==> src/rtl/serial_link_master_pkg.sv <==
// serial_link_master_pkg
//   Shared definitions for the framed serial link initiator:
//   - state_t      : initiator FSM states (IDLE..DONE)
//   - ERR_*        : rx_err completion codes
//   - *_IDLE       : quiescent levels of the link wires
package serial_link_master_pkg;

  typedef enum logic [2:0] {
    IDLE,
    SEL,
    START,
    SEND,
    WAIT,
    RECV,
    STOP,
    DONE
  } state_t;

  localparam logic [1:0] ERR_OK       = 2'd0;
  localparam logic [1:0] ERR_TIMEOUT  = 2'd1;
  localparam logic [1:0] ERR_FRAME    = 2'd2;
  localparam logic [1:0] ERR_MISMATCH = 2'd3;

  localparam logic CS_IDLE    = 1'b1;
  localparam logic START_IDLE = 1'b1;
  localparam logic MOSI_IDLE  = 1'b0;
  localparam logic MISO_IDLE  = 1'b1;

endpackage

==> src/rtl/serial_link_sync2.sv <==
// serial_link_sync2
//   Two-flop synchroniser for the MISO line. Both flops preset to the
//   idle level of the line so a reset never looks like a start bit.
// Ports:
//   clk    in   system clock
//   rst_n  in   asynchronous active-low reset
//   d      in   asynchronous input
//   q      out  synchronised output (2 clk latency)
module serial_link_sync2
  import serial_link_master_pkg::*;
(
  input  logic clk,
  input  logic rst_n,
  input  logic d,
  output logic q
);

  logic meta_reg;

  always_ff @(posedge clk or negedge rst_n) begin
    if (!rst_n) begin
      meta_reg <= MISO_IDLE;
      q        <= MISO_IDLE;
    end else begin
      meta_reg <= d;
      q        <= meta_reg;
    end
  end

endmodule

==> src/rtl/serial_link_master.sv <==
// serial_link_master
//   Initiator end of the 3-wire framed serial link. Accepts a byte on a
//   valid/ready interface, sends a frame (cs_n low, one-cycle start_n
//   strobe, DATA_W bits MSB first on mosi), then waits for the responder's
//   reply on miso: a low start bit, DATA_W data bits MSB first and a high
//   stop bit. Completion is reported with a one-cycle rx_valid pulse.
// Parameters:
//   DATA_W   payload bits per frame
//   TIMEOUT  WAIT cycles allowed before the start bit (>= 2)
// Ports:
//   clk, rst_n          clock, asynchronous active-low reset
//   tx_valid/tx_data    byte to send; tx_ready high only when idle
//   rx_valid/rx_data    completion pulse and captured reply byte
//   rx_err              0 ok, 1 timeout, 2 framing, 3 echo mismatch
//   busy                high from accept until the cycle after rx_valid
//   cs_n/start_n/mosi   link outputs
//   miso                link input (idle high, synchronised internally)
// Build option:
//   SERIAL_LINK_ECHO_CHECK_EN  compare the reply with the sent byte and
//                              report ERR_MISMATCH on a difference.
module serial_link_master
  import serial_link_master_pkg::*;
#(
  parameter int DATA_W  = 8,
  parameter int TIMEOUT = 32
) (
  input  logic              clk,
  input  logic              rst_n,
  input  logic              tx_valid,
  input  logic [DATA_W-1:0] tx_data,
  output logic              tx_ready,
  output logic              rx_valid,
  output logic [DATA_W-1:0] rx_data,
  output logic [1:0]        rx_err,
  output logic              busy,
  output logic              cs_n,
  output logic              start_n,
  output logic              mosi,
  input  logic              miso
);

  localparam int BIT_CNT_W = (DATA_W > 1) ? $clog2(DATA_W) : 1;
  localparam int TO_CNT_W  = (TIMEOUT > 1) ? $clog2(TIMEOUT) : 1;
  localparam logic [BIT_CNT_W-1:0] BIT_LAST = BIT_CNT_W'(DATA_W - 1);
  localparam logic [TO_CNT_W-1:0]  TO_LAST  = TO_CNT_W'(TIMEOUT - 1);

  state_t                state_reg;
  logic [DATA_W-1:0]     tx_shift_reg;
  logic [DATA_W-1:0]     rx_shift_reg;
  logic [BIT_CNT_W-1:0]  bit_cnt_reg;
  logic [TO_CNT_W-1:0]   to_cnt_reg;
  logic                  miso_sync;
  logic                  echo_mismatch;
  logic [1:0]            ok_code;

  serial_link_sync2 u_miso_sync (
    .clk   (clk),
    .rst_n (rst_n),
    .d     (miso),
    .q     (miso_sync)
  );

`ifdef SERIAL_LINK_ECHO_CHECK_EN
  // The transmit shifter is consumed during SEND, so keep a copy of the
  // accepted byte for the echo comparison at STOP.
  logic [DATA_W-1:0] tx_copy_reg;

  always_ff @(posedge clk or negedge rst_n) begin
    if (!rst_n) begin
      tx_copy_reg <= '0;
    end else if (state_reg == IDLE && tx_valid && tx_ready) begin
      tx_copy_reg <= tx_data;
    end
  end

  assign echo_mismatch = (rx_shift_reg != tx_copy_reg);
`else
  assign echo_mismatch = 1'b0;
`endif

  // Status for a reply whose stop bit was good.
  assign ok_code = echo_mismatch ? ERR_MISMATCH : ERR_OK;

  always_ff @(posedge clk or negedge rst_n) begin
    if (!rst_n) begin
      state_reg    <= IDLE;
      tx_shift_reg <= '0;
      rx_shift_reg <= '0;
      bit_cnt_reg  <= '0;
      to_cnt_reg   <= '0;
      cs_n         <= CS_IDLE;
      start_n      <= START_IDLE;
      mosi         <= MOSI_IDLE;
      tx_ready     <= 1'b1;
      rx_valid     <= 1'b0;
      rx_data      <= '0;
      rx_err       <= ERR_OK;
      busy         <= 1'b0;
    end else begin
      case (state_reg)
        IDLE: begin
          if (tx_valid && tx_ready) begin
            tx_shift_reg <= tx_data;
            cs_n         <= 1'b0;
            tx_ready     <= 1'b0;
            busy         <= 1'b1;
            state_reg    <= SEL;
          end
        end

        SEL: begin
          start_n   <= 1'b0;
          state_reg <= START;
        end

        // First data bit goes out on the edge that ends the strobe.
        START: begin
          start_n      <= START_IDLE;
          mosi         <= tx_shift_reg[DATA_W-1];
          tx_shift_reg <= tx_shift_reg << 1;
          bit_cnt_reg  <= '0;
          state_reg    <= SEND;
        end

        SEND: begin
          if (bit_cnt_reg == BIT_LAST) begin
            mosi       <= MOSI_IDLE;
            to_cnt_reg <= '0;
            state_reg  <= WAIT;
          end else begin
            mosi         <= tx_shift_reg[DATA_W-1];
            tx_shift_reg <= tx_shift_reg << 1;
            bit_cnt_reg  <= bit_cnt_reg + BIT_CNT_W'(1);
          end
        end

        // A start bit in the last allowed cycle still wins over timeout.
        WAIT: begin
          if (!miso_sync) begin
            bit_cnt_reg <= '0;
            state_reg   <= RECV;
          end else if (to_cnt_reg == TO_LAST) begin
            cs_n      <= CS_IDLE;
            rx_valid  <= 1'b1;
            rx_err    <= ERR_TIMEOUT;
            state_reg <= DONE;
          end else begin
            to_cnt_reg <= to_cnt_reg + TO_CNT_W'(1);
          end
        end

        RECV: begin
          rx_shift_reg <= DATA_W'({rx_shift_reg, miso_sync});
          if (bit_cnt_reg == BIT_LAST) begin
            state_reg <= STOP;
          end else begin
            bit_cnt_reg <= bit_cnt_reg + BIT_CNT_W'(1);
          end
        end

        // The byte is delivered even when the stop bit is bad.
        STOP: begin
          rx_data   <= rx_shift_reg;
          rx_err    <= miso_sync ? ok_code : ERR_FRAME;
          rx_valid  <= 1'b1;
          cs_n      <= CS_IDLE;
          state_reg <= DONE;
        end

        DONE: begin
          rx_valid  <= 1'b0;
          busy      <= 1'b0;
          tx_ready  <= 1'b1;
          state_reg <= IDLE;
        end

        default: begin
          state_reg <= IDLE;
        end
      endcase
    end
  end

endmodule
==> config.mk <==
export PLATFORM = asap7
export DESIGN_NAME = serial_link_master
export DESIGN_NICKNAME = d
export VERILOG_FILES = /design/src/rtl/serial_link_master_pkg.sv /design/src/rtl/serial_link_sync2.sv /design/src/rtl/serial_link_master.sv
export SDC_FILE = /design/constraint.sdc
export NUM_CORES = 1
export LEC_CHECK = 0
export BUFFER_PORTS_ARGS = -buffer_cell BUFx2_ASAP7_75t_R
export CAP_MARGIN = 20
export CORE_ASPECT_RATIO = 1.4
export CORE_UTILIZATION = 40
export CORNER = WC
export CTS_BUF_LIST = BUFx8_ASAP7_75t_R BUFx16f_ASAP7_75t_R
export DETAILED_ROUTE_END_ITERATION = 7
export GPL_ROUTABILITY_DRIVEN = 0
export PLACE_DENSITY = 0.62
export SYNTH_ARGS = -nofsm -noshare
export SYNTH_HDL_FRONTEND = slang
export SYNTH_SLANG_ARGS = --single-unit
==> constraint.sdc <==
# times in ps, capacitances in fF
create_clock -name clk -period 350 [get_ports clk]
set_input_delay 35 -clock clk [delete_from_list [all_inputs] [get_ports clk]]
set_output_delay 35 -clock clk [all_outputs]
set_load 1 [all_outputs]
==> results of run 1 <==
path summary, 6_finish.rpt:
| kind | from | end | depth (start not counted) |
|---|---|---|---|
| worst max-delay path | state_reg[0] | to_cnt_reg[1] | 4 |
| worst min-delay path | rst_n | bit_cnt_reg[2] | 2 |
| worst max register to register | state_reg[0] | to_cnt_reg[1] | 4 |
| worst min register to register | u_miso_sync.meta_reg | u_miso_sync.q | 1 |
| max in group asynchronous | rst_n | rx_data[2] | 3 |
| min in group clk | miso | u_miso_sync.meta_reg | 3 |
final cells by class:
class / instances / area, µm²
tap: 80 / 2.33
timing repair buffer: 62 / 5.09
tie: 45 / 1.97
fill: 462 / 40.2
multi-input combinational: 136 / 14.6
clock buffer: 5 / 0.875
sequential: 45 / 17.1
inverter: 31 / 1.40
clock inverter: 3 / 0.510
cell usage in the layout (no fill, tap or decap), types with 2 or more instances in the layout:
cell type,synthesis,layout
BUFx8,0,5
OR3x1,11,11
INVx1,29,29
OR2x2,2,2
DFFASRHQNx1,45,45
NOR2x1,7,7
AOI21x1,18,18
BUFx2,9,53
OAI21x1,10,10
AND3x1,9,8
OA211x2,2,2
AO21x1,12,12
AO32x1,2,2
TIEHIx1,1,45
AND2x2,10,10
NAND2x1,14,14
OA21x2,11,11
OR4x1,2,2
BUFx6f,1,7
AND5x1,8,8
OAI22x1,5,5
power by group:
group | total, µW | internal, µW | switching, µW | leakage [µW]
Combinational | 9.13 | 2.39 | 6.34 | 0.406
Clock | 87.3 | 42.5 | 44.7 | 0.0216
Sequential | 72.5 | 72.3 | 0.110 | 0.0923
Total | 169 | 117 | 51.2 | 0.520
critical path, stage by stage, from the launching register on:
cell         delay, ps
DFFASRHQNx1        108
BUFx6f              45
AND5x2              89
AND3x1              47
AO21x1              26
per-layer routing:
layer / global-route usage (%) / up-vias
M2: 13.5 / 1309
M1: - / 927
M5: 2.04 / 0
M7: 0 / -
M6: 0 / 0
M3: 12.5 / 98
M4: 1.99 / 17
cells by family after synthesis:
kind of cell | share of synthesized area [%]
XOR/XNOR | 0.469
AO/OA/AOI/OAI | 21.6
buffers and inverters | 7.68
flip-flops | 49.9
AND/OR/NAND/NOR | 20.2
other | 0.128
stage by stage:
step	hold slack [ps]	setup TNS (ps)	total power, µW	worst slack [ps]
2_1_floorplan	-7.84	-175	78.1	-40.4
3_3_place_gp	42.0	-44.1	83.1	-6.38
3_5_place_dp	42.3	-93.5	83.2	-13.3
4_1_cts	15.1	0	171	3.02
5_1_grt	14.6	-46.9	174	-7.26
6_report	14.6	0	169	2.90
timing repair:
action	in CTS	in global routing
gates resized for setup	1	4
gates cloned	0	1
pin swaps	1	1
endpoints found under the hold margin	19	0
endpoints found under the setup margin	8	11
hold buffers	3	0
setup buffers	0	3
==> summary.md, run 1 <==
| Metric | Value |
|---|---|
| Netlist cell types | 34 |
| Inserted Diodes | 0 |
| DR WL M4 | 43 µm |
| CTS buffer count | 5 |
| Placed Instances | 392 |
| Power per cell area | 3850 nW/µm² |
| Worst Hold Class | input port to asynchronous set/reset pin |
| Area Overhead vs Synth | 28.2% |
| Crit start category | flop |
| Top sig layer | M5 |
| Worst Max-Slew Pin Slew | 176 ps |
| Slew margin rel. | 45.0% |
| Syn Area/Cell | 0.151 µm² |
| CTS root buffer | BUFx8 |
| Std-Cell Rows | 40 |
| Largest net degree at the start of global routing | 25 |
| Num ports | 28 |
| Vias in the first global route | 2268 |
| Primary FF master, synth | DFFASRHQNx1 |
| Final nets | 338 |
| M2 WL | 234 µm |
| Final Skew | 5.53 ps |
| Worst setup EP type | flop |
| LEAKAGE | 0.520 µW |
| Synth warn | 1 |
| DR WL M3 | 298 µm |
| Clock buffer depth | 2 |
| Buffers added on ports | 27 |
| Cell Area, Placed | 41.8 µm² |
| Status | finished, final reports clean |
| Worst R2R Setup Slack | 3 ps |
| Fin cells | 407 |
| Clock transition at the registers of the reported paths | 27 ps |
| Peak supply drop | 1660 µV |
| Post-Syn Instances | 227 |
| CTS tree | done |
| Final ANT Viol Nets | 0 |
| Count leader, synth | DFFASRHQNx1 |
| Crit-path max FO | 10 |
| Max Cap Violations | 0 |
| DRC | 0 |
| DRT iter0 DRCs | 27 |
| Peak Freq | 2880 MHz |
| Post-Synthesis Cell Area | 34.2 µm² |
| DRT Wirelength | 592 µm |
| Top cell type's share of synthesized area | 49.9% |
| DR pass1 iterations | 2 |
| Period utilization | 99.2% |
| Die area | 127 µm² |
| Initial Utilization | 40.7% |
| DIE HEIGHT | 12.9 µm |
| Post-synth top area cell | DFFASRHQNx1 |
| Final Critical Period | 347 ps |
| Commonest cells post-synth | DFFASRHQNx1, INVx1, AOI21x1, NAND2x1, AO21x1 |
| Die Width | 9.81 µm |
| CP Data Required Time | 391 ps |
| DP HPWL | 441 µm |
| Clk Latency, worst-skew pair | 72 ps |
| Ys async rst share | 100% |
| Sequential fraction of the synthesis area | 49.9% |
| Utilization after layout | 52.2% |
| WS Path Type | flop to flop |
| Worst path arrival time | 388 ps |
| Vias per cell | 5.78 |
| Share of layout cells above drive strength 1 | 32.4% |
| RSZ-0062 raised after global routing | yes |
| Global route total overflow | 0 |
| H-tree levels | 2 |
| Post-route cell area | 43.8 µm² |
| # clock sinks | 45 |
| WL per Instance | 1.45 µm |
| Yosys reg bits | 45 |
| Synth top area cells | DFFASRHQNx1, AOI21x1, INVx1 |
| All-Layer GR Usage | 6.15% |
| Final Hold Viols | 0 |
| Pins Over Slew Limit | 0 |
| Core box area | 84.0 µm² |
| Setup-failing EPs final | 0 |
| First-pass GRT wire length | 1020 µm |
| Via count | 2351 |
Note: power is estimated with default switching activity, not from simulation.
==> inputs of run 2 (changes only) <==
--- a/config.mk
+++ b/config.mk
@@ -8,6 +8,7 @@
 export BUFFER_PORTS_ARGS = -buffer_cell BUFx2_ASAP7_75t_R
 export CAP_MARGIN = 20
 export CORE_ASPECT_RATIO = 1.4
+export CORE_MARGIN = 1.5
 export CORE_UTILIZATION = 40
 export CORNER = WC
 export CTS_BUF_LIST = BUFx8_ASAP7_75t_R BUFx16f_ASAP7_75t_R
==> run 2 against run 1 <==
The flow now finishes with violations (hold timing). Sequential cell count did not move. Global-route usage fell by 1.0 points. Clock-buffer cell count did not move. Sequential share of layout area fell by 0.15 points. Critical endpoint is now state_reg[1]. Largest cell class unchanged.
==> summary.md, run 2 (synthesis gave the netlist of run 1 again) <==
| Metric | Value |
|---|---|
| Slew margin rel. | 39.8% (-5.2 points) |
| Crit-path max FO | 6 (-4) |
| Worst path arrival time | 415 ps (+27 ps) |
| Die Width | 10.8 µm (+10%) |
| Critical R2R Launch | state_reg[1] |
| Final Hold Viols | 11 (+11) |
| H-tree levels | 2 (unchanged) |
| Setup TNS | 0 ps (unchanged) |
| CP Data Required Time | 416 ps (+25 ps) |
| Crit start category | flop |
| Power per cell area | 3760 nW/µm² (-2.3%) |
| Period utilization | 99.7% (+0.55 points) |
| Fin cells | 410 (+0.74%) |
| Clock buffer depth | 2 (unchanged) |
| Std-Cell Rows | 40 (unchanged) |
| WL per Instance | 1.49 µm (+2.3%) |
| RSZ-0062 raised after global routing | yes |
| Status | finished, violations left |
| Final Critical Period | 349 ps (+1.93 ps) |
| # clock sinks | 45 (unchanged) |
| WS Path Type | flop to flop |
| Placed Instances | 394 (+0.51%) |
| Via count | 2393 (+1.8%) |
| Global route total overflow | 0 (unchanged) |
| Clock transition at the registers of the reported paths | 26 ps (-2 ps) |
| CTS root buffer | BUFx8 |
| Final Skew | 3.86 ps (-1.67 ps) |
| Leading cell type in the layout, fill and taps excluded | BUFx2 |
| Most frequent cells in the layout | BUFx2, DFFASRHQNx1, TIEHIx1 |
| CTS buffer count | 5 (unchanged) |
| Worst Hold Class | input port to asynchronous set/reset pin |
| DR pass1 iterations | 3 (+1) |
| Max Cap Violations | 0 (unchanged) |
| Worst setup EP type | flop |
| DRT iter0 DRCs | 52 (+93%) |
| DIE HEIGHT | 13.9 µm (+7.7%) |
| Initial Utilization | 40.7% (unchanged) |
| DRT Wirelength | 610 µm (+3.0%) |
| CTS tree | done |
| Vias per cell | 5.84 (+1.0%) |
| Clk Latency, worst-skew pair | 70 ps (-2 ps) |
| Num ports | 28 (unchanged) |
| Area Overhead vs Synth | 28.8% |
| Inserted Diodes | 0 (unchanged) |
| All-Layer GR Usage | 5.11% (-1.0 points) |
| DRC | 0 (unchanged) |
| Pins Over Slew Limit | 0 (unchanged) |
| Setup-failing EPs final | 0 (unchanged) |
| Worst Max-Slew Pin Slew | 193 ps (+16.5 ps) |
| Hold WS | -1.34 ps (-15.9 ps) |
| Final nets | 341 (+0.89%) |
| Vias in the first global route | 2204 (-2.8%) |
| DP HPWL | 454 µm (+2.9%) |
| Die area | 151 µm² (+19%) |
| Failing checks | hold timing |
| Worst R2R Setup Slack | 1 ps (-2 ps) |
| Final ANT Viol Nets | 0 (unchanged) |
| Core box area | 84.0 µm² (unchanged) |
| Peak supply drop | 2240 µV (+35%) |
| LEAKAGE | 0.530 µW (+1.8%) |
| Largest net degree at the start of global routing | 28 (+12%) |
| Reg2reg end | state_reg[1] |
| First-pass GRT wire length | 987 µm (-3.1%) |
| Share of layout cells above drive strength 1 | 32.7% (+0.31 points) |
| Peak Freq | 2870 MHz (-0.55%) |
| Buffers added on ports | 27 (unchanged) |
| Reg2Reg Depth | 5 (+1) |
[run 2: worst max-delay path, cell delays in order (launching register included)]
cell and delay, ps:
DFFASRHQNx1 120, BUFx6f 48, XOR2x2 60, AND3x1 47, NOR2x1 22, AO32x1 48
[run 2: worst max path at each step]
stage | startpoint | end | slack [ps] | depth (start not counted)
2_1_floorplan | bit_cnt_reg[1] | tx_shift_reg[0] | -40 | 5
3_3_place_gp | state_reg[1] | state_reg[1] | 4 | 5
3_5_place_dp | state_reg[1] | state_reg[1] | 2 | 5
4_1_cts | state_reg[1] | state_reg[1] | 1 | 5
5_1_grt | state_reg[1] | state_reg[1] | -10 | 5
6_report | state_reg[1] | state_reg[1] | 1 | 5
[run 2: final cells by class]
type,instances,area (µm²)
Inverter,31,1.39
Clock inverter,3,0.262
Sequential cell,45,17.1
Clock buffer,5,0.875
Fill cell,442,40.0
Multi-Input combinational cell,136,14.7
Tap cell,80,2.33
Tie cell,45,1.97
Timing Repair Buffer,65,5.41
[run 2: routing by layer]
layer  vias to the layer above  part of all wire, %  track usage (%)  wire length, µm
M7                           -                    0                0                0
M6                           0                    0                0                0
M5                           0                  3.3             2.14               20
M4                          17                  7.9             2.15               48
M3                          90                   53             10.4              322
M2                        1353                   36             10.3              218
M1                         933                    -                -                -
[run 2: report_power, final]
part           switching [µW]  internal [µW]
registers               0.113           72.4
clock network            42.4           41.6
logic                    6.36           2.28
total                    48.9            116
[run 2: timing repair]
action / CTS / global route
setup endpoints to repair: 0 / 15
setup buffers: 0 / 4
hold buffers: 2 / 0
hold endpoints to repair: 1 / 0
resized for setup: 0 / 2
[run 2: per-stage QoR]
| step | area (µm²) | total power (µW) | util (%) | worst slack (ps) |
|---|---|---|---|---|
| after detailed placement | 42.1 | 83.1 | 50.1 | 2.27 |
| after CTS | 43.4 | 168 | 51.6 | 1.23 |
| final | 44.0 | 166 | 52.4 | 0.966 |
| after floorplan | 36.2 | 78.1 | - | -40.4 |
| after global routing | 44.0 | 172 | 52.4 | -9.73 |
| after global placement | 42.1 | 83.1 | 50.1 | 4.18 |
==> inputs of run 3 (changes only) <==
--- a/config.mk
+++ b/config.mk
@@ -5,7 +5,7 @@
 export SDC_FILE = /design/constraint.sdc
 export NUM_CORES = 1
 export LEC_CHECK = 0
-export BUFFER_PORTS_ARGS = -buffer_cell BUFx2_ASAP7_75t_R
+export ABC_CLOCK_PERIOD_IN_PS = 350
 export CAP_MARGIN = 20
 export CORE_ASPECT_RATIO = 1.4
 export CORE_MARGIN = 1.5
@@ -13,8 +13,10 @@
 export CORNER = WC
 export CTS_BUF_LIST = BUFx8_ASAP7_75t_R BUFx16f_ASAP7_75t_R
 export DETAILED_ROUTE_END_ITERATION = 7
+export DONT_BUFFER_PORTS = 1
 export GPL_ROUTABILITY_DRIVEN = 0
-export PLACE_DENSITY = 0.62
+export PLACE_DENSITY = 0.59
 export SYNTH_ARGS = -nofsm -noshare
 export SYNTH_HDL_FRONTEND = slang
 export SYNTH_SLANG_ARGS = --single-unit
+export TNS_END_PERCENT = 100
==> run 3 against run 2 <==
The run now ends clean. Core utilization down 2.3 points. Routed wire length up 1.1%. Worst setup slack better by 3.4 ps. Global-route usage up 0.22 points. Clock power up 8.5%. Die area unchanged. Hold slack better by 9.1 ps. Via count down 3.6%. Clock skew down 0.31 ps. Critical endpoint is now to_cnt_reg[4].
==> summary.md, run 3 (synthesis gave the netlist of run 1 again) <==
| Metric | Value |
|---|---|
| Final Hold Viols | 0 (-11) |
| CTS root buffer | BUFx8 |
| Comb power frac | 4.7% (-0.8 points) |
| Worst R2R Setup Slack | 4 ps (+3 ps) |
| Buf/Inv on CP | 1 (unchanged) |
| Final Skew | 3.55 ps (-0.311 ps) |
| Crit start category | flop |
| Die Width | 10.8 µm (unchanged) |
| Buffers added on ports | 0 (-100%) |
| Final Critical Period | 346 ps (-3.36 ps) |
| Area Overhead vs Synth | 23.1% |
| DP HPWL | 442 µm (-2.6%) |
| P_sw | 48.3 µW (-1.2%) |
| Status | finished, final reports clean |
| Initial Utilization | 40.7% (unchanged) |
| CP Data Required Time | 391 ps (-25 ps) |
| DRT Wirelength | 617 µm (+1.1%) |
| All-Layer GR Usage | 5.33% (+0.22 points) |
| Final nets | 315 (-7.6%) |
| Critical R2R Launch | state_reg[0] |
| Slew margin rel. | 46.7% (+6.9 points) |
| Clock share of power | 53.0% (+2.3 points) |
| Worst-path cell chain | BUFx3 > NAND2x1 > OR3x1 > OR4x1 > OAI21x1 |
| DR WL M4 | 51 µm (+6.3%) |
| Utilization after layout | 50.1% (-2.3 points) |
| DR WL M3 | 317 µm (-1.6%) |
| Num ports | 28 (unchanged) |
| H-tree levels | 2 (unchanged) |
| Pins Over Slew Limit | 0 (unchanged) |
| Clock buffer depth | 2 (unchanged) |
| Reg2Reg Depth | 5 (unchanged) |
| CTS tree | done |
| WS Path Type | flop to flop |
| Slowest stage delay, CP | 101 ps (-19 ps) |
| Worst setup EP type | flop |
| Pint | 123 µW (+5.8%) |
| Setup-failing EPs final | 0 (unchanged) |
| M2 WL | 231 µm (+6.0%) |
| Max Cap Violations | 0 (unchanged) |
| Die area | 151 µm² (unchanged) |
| Worst Hold Class | input port to asynchronous set/reset pin |
| Peak Freq | 2890 MHz (+0.97%) |
| Sequential Power Share | 42.3% (-1.5 points) |
| Hold WS | 7.74 ps (+9.07 ps) |
| Period utilization | 98.8% (-0.96 points) |
| Setup TNS | 0 ps (unchanged) |
| Share of layout cells above drive strength 1 | 26.3% (-6.4 points) |
| # clock sinks | 45 (unchanged) |
| Inserted Diodes | 0 (unchanged) |
| Final ANT Viol Nets | 0 (unchanged) |
| Largest net degree at the start of global routing | 26 (-7.1%) |
| Global route total overflow | 0 (unchanged) |
| RSZ-0062 raised after global routing | yes |
| Net Sw Frac | 28.1% (-1.4 points) |
| DRC | 0 (unchanged) |
| First-pass GRT wire length | 1030 µm (+4.1%) |
| Worst Max-Slew Pin Slew | 171 ps (-22.0 ps) |
| Std-Cell Rows | 40 (unchanged) |
| CTS buffer count | 5 (unchanged) |
| LEAKAGE | 0.482 µW (-9.1%) |
| Most frequent cells in the layout | DFFASRHQNx1, TIEHIx1, INVx1 |
| DRT iter0 DRCs | 43 (-17%) |
| Vias per cell | 6.01 (+3.0%) |
| Reg2reg end | to_cnt_reg[4] |
| WL per Instance | 1.61 µm (+8.0%) |
| Worst path arrival time | 386 ps (-28 ps) |
| Core box area | 84.0 µm² (unchanged) |
| Via count | 2308 (-3.6%) |
| Vias in the first global route | 2127 (-3.5%) |
| DR pass1 iterations | 4 (+1) |
| Worst path slowest cell | DFFASRHQNx1 |
| Crit path max-delay family | simple AND/OR/NAND/NOR gates |
| Peak supply drop | 1780 µV (-20%) |
| WP depth | 5 (unchanged) |
| Crit-path max FO | 11 (+5) |
| Power per cell area | 4080 nW/µm² (+8.5%) |
| DIE HEIGHT | 13.9 µm (unchanged) |
| Clk Latency, worst-skew pair | 69 ps (about the same) |
| Clock transition at the registers of the reported paths | 26 ps (about the same) |
run 3: how the worst max path moves through the flow:
stage                   startpoint         endpoint
floorplan           bit_cnt_reg[1]  tx_shift_reg[0]
global placement      state_reg[1]     state_reg[1]
detailed placement    state_reg[1]     state_reg[1]
CTS                   state_reg[1]     state_reg[1]
global route          state_reg[0]    to_cnt_reg[4]
finish                state_reg[0]    to_cnt_reg[4]
run 3: per-layer routing:
metal	vias up	GRT usage (%)	share of wire, %
M1	882	-	-
M5	0	1.60	2.8
M3	98	10.6	51
M4	19	2.26	8.3
M2	1309	11.6	37
M7	-	0	0
M6	0	0	0
run 3: area by class of cell:
class                      instances  area (µm²)
clock buffer                       6        1.05
clock inverter                     2       0.219
fill                             440        41.9
inverter                          31        1.39
multi-input combinational        136        14.6
sequential                        45        17.1
tap                               80        2.33
tie                               45        1.97
timing repair buffer              39        3.48
run 3: timing repair:
action | CTS | global route
setup buffers | 0 | 1
hold endpoints to repair | 47 | 1
endpoints found under the setup margin | 0 | 10
hold buffers | 8 | 1
run 3: worst reg2reg max path: stages, from the launching register on:
cell and delay, ps:
DFFASRHQNx1 101, BUFx3 53, NAND2x1 23, OR3x1 59
OR4x1 67, OAI21x1 15
run 3: per-stage QoR:
| stage | cell area, µm² | setup WS (ps) | power, µW | cells |
|---|---|---|---|---|
| floorplan | 36.2 | -40.4 | 78.1 | 271 |
| global placement | 39.9 | 4.15 | 78.4 | 365 |
| detailed placement | 39.9 | 1.08 | 78.4 | 365 |
| CTS | 41.8 | 0.458 | 174 | 381 |
| global route | 42.1 | -3.31 | 180 | 384 |
| finish | 42.1 | 4.32 | 172 | 384 |
run 3: power by group through the flow:
| stage | Combinational, µW | Clock [µW] | Sequential, µW |
|---|---|---|---|
| 2_1_floorplan | 3.60 | 0 | 74.5 |
| 3_3_place_gp | 3.97 | 0 | 74.5 |
| 3_5_place_dp | 3.97 | 0 | 74.5 |
| 4_1_cts | 7.94 | 93.8 | 72.6 |
| 5_1_grt | 8.88 | 98.4 | 72.5 |
| 6_report | 8.07 | 91.1 | 72.6 |
